<file path="src/rtl/ofmap_writer_param_3.sv">
// Output feature-map writer: takes result pixels from the conv/pool pipeline in raster
// order and emits one registered write per accepted pixel into the output memory.
module ofmap_writer_param_3 #(
  parameter int OUT_FEATURE_WIDTH = 4,
  parameter int NUM_OUT_FMAP      = 2,
  parameter int DATA_WIDTH        = 16,
  parameter int OUT_ADDR_WIDTH    = 6
) (
  input  logic                      clk,
  input  logic                      reset,
  input  logic                      enable,
  input  logic                      din_valid,
  input  logic [DATA_WIDTH-1:0]     din,
  output logic                      din_ready,
  output logic                      wea,
  output logic [OUT_ADDR_WIDTH-1:0] addr_out,
  output logic [DATA_WIDTH-1:0]     dout,
  output logic                      done
);

  localparam int CW = (OUT_FEATURE_WIDTH > 1) ? $clog2(OUT_FEATURE_WIDTH) : 1;
  localparam int FW = (NUM_OUT_FMAP > 1) ? $clog2(NUM_OUT_FMAP) : 1;
  localparam logic [CW-1:0] COL_MAX  = CW'(OUT_FEATURE_WIDTH - 1);
  localparam logic [FW-1:0] FMAP_MAX = FW'(NUM_OUT_FMAP - 1);
  localparam logic [OUT_ADDR_WIDTH-1:0] ROW_STRIDE = OUT_ADDR_WIDTH'(OUT_FEATURE_WIDTH);
  localparam logic [OUT_ADDR_WIDTH-1:0] MAP_STRIDE =
    OUT_ADDR_WIDTH'(OUT_FEATURE_WIDTH * OUT_FEATURE_WIDTH);

  typedef enum logic [1:0] {IDLE, WRITE, DONE} state_t;

  state_t                      state;
  logic [CW-1:0]               col;
  logic [CW-1:0]               row;
  logic [FW-1:0]               fmap;
  logic [OUT_ADDR_WIDTH-1:0]   pix_addr;
  logic                        accept;
  logic                        last_pix;

  assign din_ready = (state == WRITE) && enable;
  assign accept    = din_valid && din_ready;
  assign last_pix  = (col == COL_MAX) && (row == COL_MAX) && (fmap == FMAP_MAX);

  // Address arithmetic is done at the address width, so truncation wraps modulo 2^OUT_ADDR_WIDTH.
  assign pix_addr = OUT_ADDR_WIDTH'(fmap) * MAP_STRIDE
                  + OUT_ADDR_WIDTH'(row) * ROW_STRIDE
                  + OUT_ADDR_WIDTH'(col);

  always_ff @(posedge clk or negedge reset) begin
    if (!reset) begin
      state    <= IDLE;
      col      <= '0;
      row      <= '0;
      fmap     <= '0;
      wea      <= 1'b0;
      addr_out <= '0;
      dout     <= '0;
      done     <= 1'b0;
    end else begin
      wea <= 1'b0;
      case (state)
        IDLE: begin
          if (enable) state <= WRITE;
        end
        WRITE: begin
          if (accept) begin
            wea      <= 1'b1;
            addr_out <= pix_addr;
            dout     <= din;
            if (last_pix) begin
              col   <= '0;
              row   <= '0;
              fmap  <= '0;
              state <= DONE;
              done  <= 1'b1;
            end else if (col != COL_MAX) begin
              col <= col + 1'b1;
            end else begin
              col <= '0;
              if (row != COL_MAX) begin
                row <= row + 1'b1;
              end else begin
                row  <= '0;
                fmap <= fmap + 1'b1;
              end
            end
          end
        end
        DONE: begin
          if (!enable) begin
            state <= IDLE;
            done  <= 1'b0;
          end
        end
        default: begin
          state <= IDLE;
          done  <= 1'b0;
        end
      endcase
    end
  end

endmodule

</file>
<file path="config.mk">
export PLATFORM = asap7
export DESIGN_NAME = ofmap_writer_param_3
export DESIGN_NICKNAME = d
export VERILOG_FILES = /design/src/rtl/ofmap_writer_param_3.sv
export SDC_FILE = /design/constraint.sdc
export NUM_CORES = 1
export LEC_CHECK = 0
export ABC_CLOCK_PERIOD_IN_PS = 480
export BUFFER_PORTS_ARGS = -buffer_cell BUFx2_ASAP7_75t_R
export CORE_ASPECT_RATIO = 1.2
export CORE_MARGIN = 1
export CORE_UTILIZATION = 55
export CORNER = BC
export DETAILED_ROUTE_END_ITERATION = 8
export PLACE_DENSITY_LB_ADDON = 0.1
export SLEW_MARGIN = 25
export SYNTH_ARGS = -nofsm -noshare
export SYNTH_HDL_FRONTEND = slang
export SYNTH_SLANG_ARGS = --single-unit
</file>
<file path="constraint.sdc">
# times in ps, capacitances in fF
create_clock -name clk -period 480 [get_ports clk]
set_input_delay 96 -clock clk [delete_from_list [all_inputs] [get_ports clk]]
set_output_delay 96 -clock clk [all_outputs]
set_load 5 [all_outputs]
</file>
-- Word level (Yosys, flattened, before mapping)
Index checks and enable logic that the tools add are counted.
- input bits: 20
- word-level logic and storage cells: 55
- flip-flop bits (word level): 31
- muxes and demuxes: 19
- reduce and logical (&&, ||, !) cells: 10
- bitwise operators: 1
- equal/unequal tests: 12
- add/subtract/negate cells: 5
- operator list (kind ; count):
    $mux 2 ; 9
    $ne 2x2->1 const B ; 8
    $reduce_and 4->1 ; 3
    $mux 1 ; 8
    $add 5x4->6 ; 1
    $add 6x2->6 ; 1
    $eq 2x2->1 const B ; 3
    $pmux 2 s3 ; 1
    $add 2x1->2 const B ; 2
    $logic_and 1x1->1 ; 4
    $pmux 1 s3 ; 1
    $reduce_and 3->1 ; 1
    $eq 2x1->1 const B ; 1
    $logic_not 2->1 ; 1
    $reduce_and 2->1 ; 1
    $add 1x1->1 const B ; 1
    $not 1->1 ; 1

-- Logic depth before layout (Yosys ltp)
Gate-level depths: netlist (run 1).
- word-level depth: 6
- mapped depth: 5

-- Worst setup path after synthesis (run 1)
Ideal clock, no wire load.
- kind: input -> output
- start: input port enable
- end: output port din_ready
- data arrival time: 145.2 ps
- setup slack: 238.8 ps
- cell stages on the path: 2
- path buffers: 1
- required time: 384.0 ps
- cell sequence: BUFx2 -> AND3x1
- longest elaborated chain between the ends: 1
- ends and longest elaborated chain (item ; RTL line ; text):
    start: declaration ; 11 ; input logic enable,
    $logic_and 1x1->1 ; 39 ; assign din_ready = (state == WRITE) && enable;
    end: declaration ; 14 ; output logic din_ready,
No other way between the ends.

-- Worst setup path after layout (run 1)
- start: register state[0]
- end: output port din_ready
- longest elaborated chain between the ends: 2
- ends and longest elaborated chain (item ; RTL line ; text):
    start: declaration ; 31 ; state_t state;
    start signal: assignment ; 50 ; state <= IDLE;
    start signal: assignment ; 62 ; if (enable) state <= WRITE;
    start signal: assignment ; 73 ; state <= DONE;
    $eq 2x1->1 ; 39 ;
    $logic_and 1x1->1 ; 39 ;
No other way between the ends.

==> results of run 1 <==
## metrics by stage
step                cell area (um^2)  total power, W  setup WS [ps]  util, %  hold WS [ps]
CTS                             26.2        0.000379            199     72.7          39.8
finish                          26.2        0.000378            197     72.7          39.9
floorplan                       22.1        0.000292            239        -          38.2
global placement                25.7        0.000330            211     71.3          39.5
detailed placement              25.7        0.000332            209     71.3          39.8
global route                    26.2        0.000390            192     72.7          40.5
## area by class of cell
cell class	count	area, um^2	area share [%]
clock buffers	7	0.510	1.95
flip-flops and latches	30	11.4	43.4
tie cells	31	1.36	5.17
inverters	28	1.27	4.84
multi-input cells	65	7.17	27.4
repair buffers	43	3.13	12.0
well taps	48	1.40	5.34
## worst max path at each step
stage / from / end / slack, ps / depth (start not counted)
global placement: enable / din_ready / 211 / 3
global route: state[0] / din_ready / 192 / 3
CTS: state[0] / din_ready / 199 / 3
finish: state[0] / din_ready / 197 / 3
floorplan: enable / din_ready / 239 / 2
detailed placement: enable / col[0] / 209 / 5
## cell families after synthesis
logic type                after synthesis  share of synthesized area, %
buffers and inverters                  40                          10.6
DFF                                    30                          54.5
other                                   2                         0.420
AOI/OAI and AO/OA                      25                          11.6
xor gates and xnor gates                5                          3.85
and+or+nand+nor                        35                          19.0
## registers in the layout (all words and copies together), names as in the netlist
name,count
state,2
col,2
done,1
dout,16
fmap,1
row,2
addr_out,5
wea,1
## cells in the final DEF (no fill, tap or decap), types with 2 or more instances in the layout
cell / synthesis / routed
NAND2x1: 2 / 2
AOI21x1: 6 / 6
TIEHIx1: 1 / 30
AND5x1: 21 / 21
INVx2: 3 / 3
XOR2x2: 4 / 4
OR4x1: 4 / 4
AO21x1: 17 / 17
OR5x1: 2 / 2
BUFx2: 9 / 50
INVx1: 25 / 25
DFFASRHQNx1: 30 / 30
## power by group
part / switching, W / leakage [nW] / internal (W)
Clock: 0.0000292 / 0.304 / 0.0000193
Combinational: 0.0000939 / 7.45 / 0.0000710
Sequential: 0.0000275 / 3.51 / 0.000137
Total: 0.000151 / 11.3 / 0.000227
## layer usage
layer  GRT usage [%]  share of wire [%]  vias up
M1                 -                  -      578
M2              15.1                 31      805
M3              14.4                 48      134
M4              2.91                 12       38
M5              4.46                8.3        0
M6                 0                  0        0
M7                 0                  0        -
## critical path, cell delays in order, from the launching register on
cell	delay, ps
DFFASRHQNx1	67
INVx2	38
AND3x1	24
BUFx2	20
==> results.yml, run 1 <==
status:
  run_status: "completed"
worst_setup_path:
  timing.rr.start: "state[1]"
  cp-start-kind: "flop"
  cp_data_arrival_time_ps: 187
  worstReg2RegEnd: "col[0]"
  crit_type: "reg2out"
  rrSetupSlack_ps: 235
  crit_required_ps: 384
  worstRegToRegCells: 4
  setup.worst_path.end_class: "output pin"
  path_max_fanout: 23
clocking:
  clk-insertion-delay-late_ps: 36
  cts_tree: "done"
  post_cts_resized: 0
  cts_hold_buffers: 0
  cts_buffers: 5
  cts_root_buf: "BUFx2"
  htree_levels: 2
  clk_pin_slew_worst_paths_ps: 21
  clockBufferDepth: 2
  cts.sinks: 30
  cts_setup_buffers: 0
timing:
  fin_crit_sh_pct: 58.9
  rsz0062_at_grt: "false"
  worst_slew_pin_slew_ps: 130
  hold_viol: 0
  skew_ps: 3.39
  tns_ps: 0
  setup_viol: 0
  slew_headroom_pct: 59.3
  max_freq_mhz: 3540
  min_period_ps: 283
  slew_viol_final: 0
die:
  die_h_um: 8.74
  die_w_um: 7.62
  die_area_um2: 66.6
  rows: 24
  ioPinCount: 45
  initial_core_util_pct: 57.8
  core_um2: 36.0
grt:
  grt_overflow: 0
  grt_pass1_vias: 1431
  grt_max_degree: 31
  grt_first_pass_wirelength_um: 640
  grtUsageTotal_pct: 7.46
drt:
  viasPerCell: 6.17
  wl_m3_um: 185
  wirelength_m2_um: 121
  drt_wl_total_um: 386
  drc_errors: 0
  dr.pass1.iters: 2
  wl_m4_um: 47
  wire_per_inst_um: 1.53
  initialDrtViolationCount: 39
  drtAntennaViolNets: 0
  vias: 1555
synthesis:
  netlist_top_cells_area: "DFFASRHQNx1 (55%), AND5x1 (12%), AO21x1 (7.1%), INVx1 (5.2%), AOI21x1 (3.4%)"
  yosysWarnings: 1
  syn_area_um2: 20.8
  synth-seq-area-share_pct: 54.5
  synthArstFlopShare_pct: 100
  synth_seq_cells: 30
  yosysMostFrequentCell: "DFFASRHQNx1"
  ys_types: 24
  synth_common_cells: "DFFASRHQNx1 (30), INVx1 (25), AND5x1 (21), AO21x1 (17), BUFx2 (9)"
  postSynthCellCount: 137
  syn_area_per_cell_um2: 0.152
  synth_top_area_share_pct: 54.5
  synth_top_area_cell: "DFFASRHQNx1"
  synth_ff_type: "DFFASRHQNx1"
cells_and_area:
  fill_cells: 184
  final_net_count: 224
  drive_above_1_share_pct: 30.9
  stdcell_count: 252
  n_antenna_cell: 0
  area_growth_syn_to_layout_pct: 25.7
place:
  numPortBuffers: 43
  placed_cells: 245
  dp_hpwl_um: 284
  gp_congestion: 0.515
pwr:
  p_per_area_nw_per_um2: 14400
  irDropWorstVdd_mv: 5.24
  leakagePower_nw: 11.3
min_path:
  min_path_type: "reg2reg"
  min_to: "addr_out[0]"
  hp-start: "addr_out[0]"
  hold_depth: 1
job:
  drv_cap: 0
Power figures use the tool's default switching activity.
==> run 2: changes to the inputs <==
ABC_CLOCK_PERIOD_IN_PS = 230   (was 480)
CORE_UTILIZATION = 47   (was 55)
clock period = 230 ps   (was 480 ps; I/O delays follow)
==> run 2 against run 1 <==
- via count is 0.84% lower
- clock power is 100% higher
- core utilization is 9.5 points lower
- power is 110% higher
- final cell count is 3.6% higher
- clock skew is 0.86 ps lower
- non-clock buffer count is 5 higher
- count of clock-buffer cells in the layout stayed put
==> results.yml, run 2 (same netlist as run 1, synthesis figures left out) <==
timing:
  slew_headroom_pct: 69.6
  tns_ps: 0
  worst_slew_pin_slew_ps: 97.3
  hold_viol: 0
  max_freq_mhz: 4920
  rsz0062_at_grt: "false"
  setup_viol: 0
  min_period_ps: 203
  slew_viol_final: 0
  fin_crit_sh_pct: 88.3
  skew_ps: 2.53
worst_setup_path:
  worstRegToRegCells: 3
  cpMaxStageDelayCell: "DFFASRHQNx1"
  setup.worst_path.end_class: "output pin"
  cp-start-kind: "flop"
  path_max_fanout: 24
  path_cells: "BUFx3 -> AND3x1 -> BUFx2"
  rrSetupSlack_ps: 58
  cp_data_arrival_time_ps: 157
  crit_type: "reg2out"
  crit_required_ps: 184
  slowest_delay_ps: 47
grt:
  grt_max_degree: 31
  grtUsageTotal_pct: 7.09
  grt_pass1_vias: 1498
  grt_overflow: 0
  grt_first_pass_wirelength_um: 673
drt:
  vias: 1542
  drtAntennaViolNets: 0
  viasPerCell: 5.91
  dr.pass1.iters: 2
  initialDrtViolationCount: 71
  drt_wl_total_um: 409
  drc_errors: 0
  wire_per_inst_um: 1.57
die:
  die_w_um: 8.08
  core_um2: 42.5
  rows: 26
  die_area_um2: 75.1
  initial_core_util_pct: 49.1
  ioPinCount: 45
  die_h_um: 9.30
pwr:
  seq_power_share_pct: 42.9
  irDropWorstVdd_mv: 4.35
  p_clk_share_pct: 12.5
  p_comb_share_pct: 44.6
  p_switching_w: 0.000315
  p_per_area_nw_per_um2: 29600
  swShare_pct: 39.7
  leakagePower_nw: 11.9
  cell_internal_pwr_w: 0.000479
clocking:
  cts_setup_buffers: 0
  clk_pin_slew_worst_paths_ps: 19
  clockBufferDepth: 2
  cts_root_buf: "BUFx2"
  cts_tree: "done"
  post_cts_resized: 0
  cts_hold_buffers: 0
  clk-insertion-delay-late_ps: 35
  cts_buffers: 5
  cts.sinks: 30
  htree_levels: 2
cells_and_area:
  most-common-layout-cells: "BUFx2 (50), DFFASRHQNx1 (30), TIEHIx1 (30), INVx1 (25), AND5x1 (21)"
  top_regs: "dout: 16 flops, addr_out: 5 flops"
  stdcell_count: 261
  regMostFlops: "dout"
  layout_commonest_cell: "BUFx2"
  largest_reg_flops: 16
  area_growth_syn_to_layout_pct: 28.7
  final_net_count: 229
  n_antenna_cell: 0
  drive_above_1_share_pct: 32.5
status:
  run_status: "completed"
job:
  drv_cap: 0
min_path:
  min_path_type: "in2async"
place:
  placed_cells: 254
  gp_congestion: 0.510
  numPortBuffers: 43
  dp_hpwl_um: 309
[run 2: cell count changes in the layout (fill, tap and decap cells not counted), sizes merged]
cell and delta:
BUF +5
[run 2: path summary, 6_finish.rpt]
kind | startpoint | to
max | state[1] | din_ready
min reg2reg | addr_out[2] | addr_out[2]
max in group asynchronous | reset | dout[9]
min in group clk | din[7] | dout[7]
max reg2reg | state[0] | addr_out[1]
min | reset | dout[2]
[run 2: layout make-up]
| class | count | area, um^2 |
|---|---|---|
| Multi-Input combinational cell | 65 | 7.17 |
| Sequential cell | 30 | 11.4 |
| Inverter | 28 | 1.27 |
| Timing Repair Buffer | 48 | 3.63 |
| Clock buffer | 7 | 0.510 |
| Fill cell | 237 | 15.6 |
| Tap cell | 52 | 1.52 |
| Tie cell | 31 | 1.36 |
[run 2: power groups by stage]
stage / Clock [W] / Sequential [W] / Combinational [W]
after global placement: 0 / 0.000344 / 0.000353
after detailed placement: 0 / 0.000346 / 0.000355
final: 0.0000993 / 0.000340 / 0.000354
after CTS: 0.000102 / 0.000340 / 0.000357
after global routing: 0.000106 / 0.000344 / 0.000369
after floorplan: 0 / 0.000335 / 0.000275
[run 2: worst max-delay path: cells and delay by family, from the launching register on]
family        cells  cell delay [ps]
flops             1               47
buf+inv           2               49
simple gates      1               23
[run 2: per-stage QoR]
stage	total power, W	hold WS, ps	instance area (um^2)	util (%)	worst slack, ps
5_1_grt	0.000820	24.7	26.8	63.2	21.5
6_report	0.000794	24.3	26.8	63.2	26.9
3_5_place_dp	0.000701	39.8	26.3	62.0	46.4
4_1_cts	0.000799	24.4	26.8	63.2	27.1
3_3_place_gp	0.000697	39.6	26.3	62.0	49.0
2_1_floorplan	0.000610	29.1	22.1	-	65.7
[run 2: layer usage]
layer	up-vias	wire (um)	share of wire [%]	track usage (%)
M3	88	202	49	14.4
M6	0	0	0	0
M7	-	0	0	0
M2	829	138	34	13.7
M1	588	-	-	-
M4	35	37	9.0	3.04
M5	2	30	7.3	3.67
